==> src/rtl/output_link_credit_control_unit_pkg.sv <==
// Shared constants, sizing helper and FSM encoding for the output link credit control unit.
package output_link_credit_control_unit_pkg;

  localparam int unsigned DATA_FLITS   = 4;
  localparam int unsigned BUFFER_DEPTH = 20;

  // Bits needed to index 0..value-1 (never less than one).
  function automatic int unsigned clog2(input int unsigned value);
    int unsigned width;
    width = 0;
    for (int unsigned i = 0; i < 32; i++) begin
      if ((32'd1 << i) < value) width = i + 1;
    end
    return (width == 0) ? 1 : width;
  endfunction

  typedef enum logic {
    IDLE   = 1'b0,
    ACTIVE = 1'b1
  } link_state_e;

endpackage

==> src/rtl/output_link_credit_control_unit_credit_counter.sv <==
// Saturating packet-credit counter for one output link; flags returned-credit overflow.
module output_link_credit_control_unit_credit_counter
  import output_link_credit_control_unit_pkg::*;
#(
  parameter int unsigned  MAX_CREDITS = BUFFER_DEPTH / (DATA_FLITS + 1),
  localparam int unsigned CRD_WIDTH   = clog2(MAX_CREDITS + 1)
) (
  input  logic                 clk,
  input  logic                 reset,
  input  logic                 consume,
  input  logic                 credit_in,
  output logic [CRD_WIDTH-1:0] count,
  output logic                 nonzero_c,
  output logic                 overflow_error
);

  localparam logic [CRD_WIDTH-1:0] FULL = CRD_WIDTH'(MAX_CREDITS);

  // Simultaneous consume and return cancel out, so only the single-sided cases move the count.
  always_ff @(posedge clk) begin
    if (reset) begin
      count          <= FULL;
      overflow_error <= 1'b0;
    end else begin
      case ({consume, credit_in})
        2'b10: count <= count - CRD_WIDTH'(1);
        2'b01: begin
          if (count == FULL) overflow_error <= 1'b1;
          else               count          <= count + CRD_WIDTH'(1);
        end
        default: ;
      endcase
    end
  end

  assign nonzero_c = (count != '0);

endmodule

==> src/rtl/output_link_credit_control_unit.sv <==
// Output-port control: grants the routed input a packet slot, frames the flits and spends one credit per packet.
module output_link_credit_control_unit
  import output_link_credit_control_unit_pkg::*;
#(
  parameter int unsigned  PKT_FLITS   = DATA_FLITS + 1,
  parameter int unsigned  MAX_CREDITS = BUFFER_DEPTH / PKT_FLITS,
  localparam int unsigned CNT_WIDTH   = clog2(PKT_FLITS),
  localparam int unsigned CRD_WIDTH   = clog2(MAX_CREDITS + 1)
) (
  input  logic                 clk,
  input  logic                 reset,
  input  logic                 request_din,
  input  logic                 credit_in_din,
  output logic                 transfer_strobe_dout,
  output logic                 port_ready_dout,
  output logic                 flit_valid_dout,
  output logic                 tail_flit_dout,
  output logic [CRD_WIDTH-1:0] credit_count_dout,
  output logic                 credit_error_dout
);

  localparam logic [CNT_WIDTH-1:0] FLIT_RELOAD = CNT_WIDTH'(PKT_FLITS - 1);
  localparam logic                 SINGLE_FLIT = (PKT_FLITS == 1);

  link_state_e          state;
  logic [CNT_WIDTH-1:0] flit_cnt;
  logic                 grant_c;
  logic                 credit_nonzero_c;

  assign grant_c = (state == IDLE) && request_din && credit_nonzero_c;

  output_link_credit_control_unit_credit_counter #(
    .MAX_CREDITS(MAX_CREDITS)
  ) u_credit_counter (
    .clk           (clk),
    .reset         (reset),
    .consume       (grant_c),
    .credit_in     (credit_in_din),
    .count         (credit_count_dout),
    .nonzero_c     (credit_nonzero_c),
    .overflow_error(credit_error_dout)
  );

  // Packet framing: flit counter runs down from PKT_FLITS-1; zero marks the tail cycle.
  always_ff @(posedge clk) begin
    if (reset) begin
      state                <= IDLE;
      flit_cnt             <= FLIT_RELOAD;
      transfer_strobe_dout <= 1'b0;
      flit_valid_dout      <= 1'b0;
      tail_flit_dout       <= 1'b0;
    end else begin
      transfer_strobe_dout <= grant_c;
      case (state)
        IDLE: begin
          if (grant_c) begin
            state           <= ACTIVE;
            flit_valid_dout <= 1'b1;
            tail_flit_dout  <= SINGLE_FLIT;
          end
        end
        ACTIVE: begin
          if (flit_cnt == '0) begin
            state           <= IDLE;
            flit_cnt        <= FLIT_RELOAD;
            flit_valid_dout <= 1'b0;
            tail_flit_dout  <= 1'b0;
          end else begin
            flit_cnt       <= flit_cnt - CNT_WIDTH'(1);
            tail_flit_dout <= (flit_cnt == CNT_WIDTH'(1));
          end
        end
        default: state <= IDLE;
      endcase
    end
  end

  assign port_ready_dout = (state == IDLE) && credit_nonzero_c;

endmodule

==> config.mk <==
export PLATFORM = ihp-sg13g2
export DESIGN_NAME = output_link_credit_control_unit
export DESIGN_NICKNAME = d
export VERILOG_FILES = /design/src/rtl/output_link_credit_control_unit_pkg.sv /design/src/rtl/output_link_credit_control_unit_credit_counter.sv /design/src/rtl/output_link_credit_control_unit.sv
export SDC_FILE = /design/constraint.sdc
export NUM_CORES = 1
export LEC_CHECK = 0
export BUFFER_PORTS_ARGS = -buffer_cell sg13g2_buf_2
export CAP_MARGIN = 20
export CORE_AREA = 18 18 81 84
export DETAILED_ROUTE_END_ITERATION = 8
export DIE_AREA = 0 0 99 102
export REMOVE_ABC_BUFFERS = 1
export SYNTH_ARGS = -nofsm -noshare
export SYNTH_HDL_FRONTEND = slang
export SYNTH_SLANG_ARGS = --single-unit
==> constraint.sdc <==
create_clock -name clk -period 3 [get_ports clk]
set_clock_uncertainty 0.1 [all_clocks]
set_input_delay 0 -clock clk [delete_from_list [all_inputs] [get_ports clk]]
set_output_delay 0 -clock clk [all_outputs]
set_load 0.02 [all_outputs]
======== After elaboration in Yosys (flattened, before gate mapping) ========
Cells that the tools add are included.
cells by class
  add/sub/neg operators ................... 3
  equality and inequality tests ........... 7
  mux-type cells .......................... 12
  bitwise gates (word level) .............. 1
  reductions and logical operators ........ 9
operator list
  cell                 number
  $mux 1               6
  $mux 3               2
  $pmux 1 s2           3
  $pmux 3 s2           1
  $reduce_and 2->1     3
  $sub 3x1->3 const B  2
  $ne 2x2->1 const B   2
  $add 3x1->3 const B  1
  $eq 3x1->1 const B   1
  $eq 3x3->1 const B   1
  $logic_and 1x1->1    3
  $logic_not 3->1      1
  $reduce_bool 3->1    1
  $eq 2x1->1 const B   1
  $eq 2x2->1 const B   1
  $ne 2x1->1 const B   1
  $reduce_bool 2->1    1
  $not 1->1            1
word-level totals
  flip-flop bits (word level) ............. 11
  input bits .............................. 4
  output and inout port bits .............. 8
  word-level logic and storage cells ...... 39

======== Logic depth before layout (Yosys ltp) ========
Gate-level depths: netlist of the first run.
  word-level depth ........................ 6
  gate-level depth with buffers ........... 4
  depth with buffers taken out ............ 4

======== By module ========
Synthesis of the first run repeated with hierarchy kept, for this count alone.
unflattened totals
  cell total of the unflattened synthesis .. 57
  area total of the unflattened synthesis .. 999.7 um2
modules (own cells, without submodules)
  module                                          instances  cells an instance  area an instance (um2)  sequential area each (um2)
  output_link_credit_control_unit                 1          31                 577.0                   342.9
  output_link_credit_control_unit_credit_counter  1          26                 422.7                   196.0

======== Worst setup path before layout of the first run ========
No wires, ideal clock.
  path kind ............................... reg2reg
  start point ............................. register state
  end point ............................... register u_credit_counter.count[1]
  setup time .............................. 0.138 ns
  data arrival time ....................... 0.707 ns
  data required time ...................... 2.762 ns
  setup slack ............................. 2.055 ns
  cell stages (with the launch flop) ...... 5
  path buffers ............................ 0
  clock period less this slack ............ 0.945 ns
  path through ............................ dfrbpq_1 nand2b_2 or2_1 or3_1 a221oi_1
on the way
  word-level cells in the longest chain between the ends .. 6
  elaborated cells between the ends (all ways) .. 9
  classes of those cells .................. eq/ne: 3; mux: 1; bitwise: 1; reduce/logical: 4
ends and longest elaborated chain
  item                                                              line                                                  RTL
  start, declared                                                   output_link_credit_control_unit.sv:25                 link_state_e state;
  start signal, assigned                                            output_link_credit_control_unit.sv:47                 state <= IDLE;
  start signal, assigned                                            output_link_credit_control_unit.sv:57                 state <= ACTIVE;
  start signal, assigned                                            output_link_credit_control_unit.sv:64                 state <= IDLE;
  $not 1->1 (*)                                                     --
  $logic_and 1x1->1 (*) (2 in series)                               output_link_credit_control_unit.sv:30                 assign grant_c = (state == IDLE) && request_din && credit_nonzero_c;
  $eq 2x1->1 / $eq 2x2->1 (equally long branches)                   output_link_credit_control_unit_credit_counter.sv:25  case ({consume, credit_in})
  $ne 2x2->1 (no line) / $reduce_bool 2->1 (equally long branches)  --
  $reduce_and 2->1 (no line)                                        --
  end signal, assigned                                              output_link_credit_control_unit_credit_counter.sv:26  2'b10: count <= count - CRD_WIDTH'(1);
  end signal, assigned                                              output_link_credit_control_unit_credit_counter.sv:29  else count <= count + CRD_WIDTH'(1);
  end, declared                                                     output_link_credit_control_unit_credit_counter.sv:12  output logic [CRD_WIDTH-1:0] count,
Every way passes the cells marked *; elsewhere a longest branch is shown, timed or not.
A chain may end at the register's enable or synchronous reset.

======== Worst setup path after layout of the first run ========
Same ends and word-level chain as after synthesis.

==> results of run 1 <==
## final timing paths
path / start / to / slack, ns / cells past startpoint
worst max-delay path: state / u_credit_counter.count[1] / 1.97 / 4
worst min-delay path: request_din / transfer_strobe_dout / 0.01 / 4
worst max register to register: state / u_credit_counter.count[1] / 1.97 / 4
worst min register to register: u_credit_counter.overflow_error / u_credit_counter.overflow_error / 0.19 / 2
## state kept, by name, indices dropped and copies added, names as in the netlist
| name | count |
|---|---|
| state | 1 |
| tail_flit_dout | 1 |
| flit_cnt | 3 |
| u_credit_counter.overflow_error | 1 |
| transfer_strobe_dout | 1 |
| flit_valid_dout | 1 |
| u_credit_counter.count | 3 |
## cell type report
cell class,count,area [sq um]
flip-flops and latches,11,539
clock inverters,1,5.44
fillers,277,2760
tie cells,11,79.8
inverters,3,16.3
repair buffers,14,131
clock buffers,3,27.2
multi-input cells,46,452
## worst register-to-register path, stage by stage (launching register included)
cell and delay [ns]:
dfrbpq_1 0.23, nand2b_2 0.16, or2_1 0.14, or3_1 0.14, a221oi_1 0.13
## logic make-up (layout without fill, tap and decap cells)
family / after synthesis / in the layout / synth area share, %
muxes: 1 / 1 / 1.78
DFF: 11 / 11 / 52.8
buffers and inverters: 4 / 21 / 2.31
and+or+nand+nor: 27 / 27 / 24.9
AOI/OAI and AO/OA: 16 / 16 / 14.7
xor gates and xnor gates: 2 / 2 / 2.84
other: 1 / 11 / 0.710
## cells in the final DEF, fill, tap and decap left out, drive strengths merged
cell type	count
nand3b	2
a221oi	1
or3	2
o21ai	6
tiehi	11
or2	3
a21oi	9
and2	3
inv	4
nor2	5
nand3	3
dlygate4sd3	1
nor2b	1
nor3	2
nand2b	3
xnor2	2
dfrbpq	11
mux2	1
nand2	3
buf	16
## cell usage after synthesis, drive strengths merged
library cell,count
or3,2
o21ai,6
a221oi,1
a21oi,9
nand2,3
and2,3
tiehi,1
inv,3
nand3b,2
mux2,1
nor2,5
or2,3
xnor2,2
buf,1
nor2b,1
nand2b,3
nor3,2
dfrbpq,11
nand3,3
## routing by layer
layer | up-vias | global-route usage, % | wire [microns]
Metal5 | - | 0 | 0
Metal4 | 0 | 0 | 21
Metal3 | 8 | 4.01 | 675
Metal2 | 204 | 7.05 | 971
Metal1 | 263 | - | -
## per-stage QoR
step                      std cells  setup WS, ns  total power (uW)
final                            89          1.97               366
after floorplan                  71          2.06               290
after global routing             89          1.88               389
after global placement           84          2.02               316
after CTS                        89          1.97               370
after detailed placement         84          2.00               317
## power groups by stage
stage	registers, uW	clock network (uW)	logic (uW)
global route	238	63.2	88.5
CTS	235	56.3	78.9
detailed placement	239	0	77.7
global placement	239	0	77.0
floorplan	245	0	45.2
finish	235	52.7	77.8
## repair_timing
item | CTS | global route
setup buffers | 0 | 0
hold buffers | 1 | 0
endpoints found under the hold margin | 3 | 0
==> impl_metrics.csv, run 1 <==
group,metric,value,unit
clock_tree,cts_root_buf,"buf_2",
route,ant_nets,0,
timing,setup_violations,0,
route,drtIter0Drc,22,
power_and_ir_drop,p_comb_share,21.3,%
synthesis,ys_ff_latch,11,
power_and_ir_drop,powerDensity,293,nW/um^2
power_and_ir_drop,power_leakage,0.176,uW
clock_tree,cts_tree,"done",
synthesis,yosysSeqAreaShare,52.8,%
worst_setup_path,worstPathCellList,"nand2b_2, or2_1, or3_1, a221oi_1",
timing,rsz0062_at_grt,"false",
worst_setup_path,cp_max_fo,7,
timing,slew_headroom,94.4,%
timing,whs,0.0108,ns
die,core_area,4010,sq um
synthesis,synth_top_cell_area_share,52.8,%
route,routedWlPerCell,18.7,microns
power_and_ir_drop,p_switching,86.3,uW
timing,finalHoldViolCount,0,
power_and_ir_drop,swShare,23.6,%
final_layout,syn_to_final_growth,22.4,%
die,die_area,10100,sq um
route,via_count,475,
die,ios,12,
synthesis,synthTopCellsByArea,"dfrbpq_1 (53%), a21oi_1 (8.0%), o21ai_1 (5.3%), nor2_1 (3.6%), xnor2_1 (2.8%)",
synthesis,post-synth-top-area-cell,"dfrbpq_1",
power_and_ir_drop,internal_power,279,uW
worst_setup_path,max_stage_delay,0.23,ns
final_layout,final_area,1250,sq um
worst_setup_path,startpoint_type,"register",
die,fp.dieW,99,microns
timing,fanout_violations,0,
clock_tree,numCtsBuffers,3,
grt,grt_pass1_wl,2890,microns
placement,placed_area,1200,sq um
clock_tree,path_clk_slew,0.07,ns
clock_tree,cts.sinks,11,
worst_setup_path,slowest_stage,"dfrbpq_1",
synthesis,synth_cell_types,22,
timing,worst_pin_slew,0.141,ns
placement,gp_congestion,0.448,
timing,fmax,0.967,GHz
worst_setup_path,arrival,0.97,ns
grt,grt_util_all_layers,2.69,%
grt,grt_antenna_before_repair,0,
synthesis,synth_cells,62,
worst_setup_path,crit_buf_inv,0,
clock_tree,cts_buffer_depth,2,
worst_setup_path,critPathTopFamily,"simple AND/OR/NAND/NOR gates",
power_and_ir_drop,ir_drop,2.87,mV
flow_run,maxCapViolations,0,
clock_tree,cts.repair.resized,0,
grt,grt-ovfl-total,0,
worst_setup_path,cp_data_required_time,2.94,ns
die,die_h,102,microns
power_and_ir_drop,seqPwrFrac,64.3,%
route,drt_wl_total,1670,microns
final_layout,nets,94,
clock_tree,insertion_delay,0.17,ns
timing,fin_crit_sh,34.5,%
final_layout,final_util,31.2,%
die,start_util,25.5,%
grt,grt_max_degree,9,
clock_tree,htreeDepth,1,
route,drc,0,
synthesis,avgSynthCellArea,16.5,sq um
hold_path,hold_class,"primary input to register",
die,tapCellCount,0,
synthesis,synth_area,1020,sq um
outcome,status,"complete, no violations",
final_layout,antenna_cells,0,
timing,slew_viol_final,0,
grt,grt_pass1_vias,492,
worst_setup_path,cp-end-kind,"register",
route,dr.pass1.iters,2,
worst_setup_path,criticalPathCategory,"register to register",
final_layout,layout-drive-gt1-share,19.1,%
die,rows,17,
timing,tns,0,ns
timing,period_minus_slack,1.03,ns
placement,post-dp-hpwl,1320,microns
placement,io_buffers,11,
route,vias_per_cell,5.34,
synthesis,ys_warn_count,1,
power_and_ir_drop,power_frac_clock,14.4,%
No activity file was read; power rests on OpenSTA's default activity.
==> inputs of run 2 (changes only) <==
- clock period: 3 -> 0.93 ns (I/O delays scaled with it)
==> run 2 against run 1 <==
  * The run now ends with negative setup slack unresolved
  * Sequential power rose to 3.2 times the previous value
  * Final area rose by 7.8%
  * Critical path depth rose by 1
  * Global-route usage did not move
  * Maximum frequency rose by 11%
  * Count of clock-buffer cells in the layout did not move
  * Core utilization rose by 2.4 points
  * Register-to-register slack got worse by 2.0 ns
  * Via count rose by 9.5%
  * Die area did not move
  * Worst hold slack improved by 0.0019 ns
  * Non-clock buffer count rose by 11
  * Largest cell class unchanged
==> impl_metrics.csv, run 2 (synthesis results as in run 1) <==
group,metric,value,unit
final_layout,multi_input_area,463,sq um
grt,grt_pass1_wl,2940,microns
final_layout,layout-drive-gt1-share,24.0,%
die,die_h,102,microns
die,tapCellCount,0,
grt,grt-ovfl-total,0,
route,drt_wl_total,1860,microns
timing,tns,-0.00247,ns
hold_path,hold_class,"primary input to register",
route,routed-wl-metal3,734,microns
timing,fmax,1.07,GHz
grt,grt_util_all_layers,2.69,%
timing,slew_headroom,93.6,%
route,drc,0,
clock_tree,cts_tree,"done",
route,drt-metal2-wl,1100,microns
route,drtIter0Drc,44,
route,dr.pass1.iters,3,
grt,grt_max_degree,9,
final_layout,syn_to_final_growth,32.0,%
worst_setup_path,arrival,0.87,ns
worst_setup_path,cp_max_fo,5,
timing,worst_pin_slew,0.161,ns
timing,rsz0062_at_grt,"true",
die,core_area,4010,sq um
power_and_ir_drop,powerDensity,904,nW/um^2
route,wl_metal4,23,microns
worst_setup_path,criticalPathCategory,"register to register",
final_layout,regArea,539,sq um
worst_setup_path,critPathTopFamily,"simple AND/OR/NAND/NOR gates",
final_layout,final_util,33.6,%
final_layout,layout_commonest_cell,"buf_2",
die,ios,12,
placement,post-dp-hpwl,1380,microns
final_layout,antenna_cells,0,
route,ant_nets,0,
placement,gp_congestion,0.451,
clock_tree,path_clk_slew,0.06,ns
die,fp.dieW,99,microns
timing,slew_viol_final,0,
clock_tree,htreeDepth,1,
clock_tree,numCtsBuffers,3,
die,start_util,25.5,%
timing,setup_violations,2,
timing,period_minus_slack,0.932,ns
worst_setup_path,slowest_stage,"dfrbpq_1",
worst_setup_path,worstPathCellList,"nand2b_2, buf_1, nand3_1, mux2_1, o21ai_1",
worst_setup_path,cp_data_required_time,0.86,ns
route,routedWlPerCell,18.6,microns
final_layout,n_fill_cell,271,
die,die_area,10100,sq um
final_layout,reg.largest.list,"flit_cnt: 3 flops, u_credit_counter.count: 3 flops",
outcome,status,"complete, but fails checks",
route,via_count,520,
grt,grt_antenna_before_repair,0,
worst_setup_path,crit_buf_inv,1,
clock_tree,cts.sinks,11,
clock_tree,cts_buffer_depth,2,
timing,setup_slack,-0.00184,ns
placement,io_buffers,11,
timing,fanout_violations,0,
flow_run,maxCapViolations,0,
timing,finalHoldViolCount,0,
power_and_ir_drop,power_leakage,0.171,uW
worst_setup_path,max_stage_delay,0.19,ns
outcome,violations,"negative setup slack",
final_layout,final_cell_mix,"buf_2 (18), dfrbpq_1 (11), tiehi (11)",
worst_setup_path,cp-end-kind,"register",
final_layout,nets,105,
worst_setup_path,startpoint_type,"register",
route,vias_per_cell,5.20,
clock_tree,cts_root_buf,"buf_2",
power_and_ir_drop,ir_drop,4.76,mV
die,rows,17,
timing,fin_crit_sh,100,%
clock_tree,insertion_delay,0.16,ns
grt,grt_pass1_vias,511,
run 2: cell count changes in the layout (fill, tap and decap cells not counted):
cell	before	now
nand2b_1	2	1
and2_2	0	1
nor2_1	5	4
nand2b_2	1	2
nor2_2	0	1
and2_1	3	2
buf_2	14	18
buf_1	2	9
run 2: final timing paths:
check | from | endpoint | slack [ns] | depth (start not counted)
worst max register to register | state | u_credit_counter.count[2] | -0.002 | 5
worst min-delay path | request_din | transfer_strobe_dout | 0.01 | 4
worst max-delay path | state | u_credit_counter.count[2] | -0.002 | 5
worst min register to register | u_credit_counter.overflow_error | u_credit_counter.overflow_error | 0.21 | 2
run 2: through the flow:
step	area [sq um]	cells	power (uW)	hold slack (ns)	worst slack, ns
after floorplan	1090	71	936	-0.0473	-0.0146
after global placement	1250	91	1040	0.0309	0.0335
after detailed placement	1250	91	1040	0.0297	-0.00538
after CTS	1320	98	1210	-0.00414	0.00111
after global routing	1350	100	1290	0.00947	-0.0502
final	1350	100	1220	0.0127	-0.00184
run 2: worst reg2reg max path, stage delays in order (launching register included):
cell,delay (ns)
dfrbpq_1,0.19
nand2b_2,0.10
buf_1,0.07
nand3_1,0.10
mux2_1,0.15
o21ai_1,0.09
run 2: repair_timing:
item / in CTS / in global routing
pin swaps: 1 / 1
setup buffers: 2 / 2
endpoints found under the hold margin: 3 / 0
gates resized for setup: 0 / 6
hold buffers: 1 / 0
endpoints found under the setup margin: 1 / 8
run 2: layout make-up:
| type | count | share of cell area, % |
|---|---|---|
| Sequential cell | 11 | 40.0 |
| Clock buffer | 3 | 2.02 |
| Tie cell | 11 | 5.92 |
| Multi-Input combinational cell | 46 | 34.3 |
| Timing Repair Buffer | 25 | 16.2 |
| Clock inverter | 1 | 0.404 |
| Inverter | 3 | 1.21 |
run 2: power breakdown:
part	internal (uW)	switching (uW)
clock network	67.7	94.8
registers	718	31.6
logic	145	162
run 2: per-layer routing:
layer / part of all wire (%) / global-route usage (%)
Metal2: 59 / 7.48
Metal3: 40 / 3.68
Metal4: 1.2 / 0
Metal5: 0 / 0
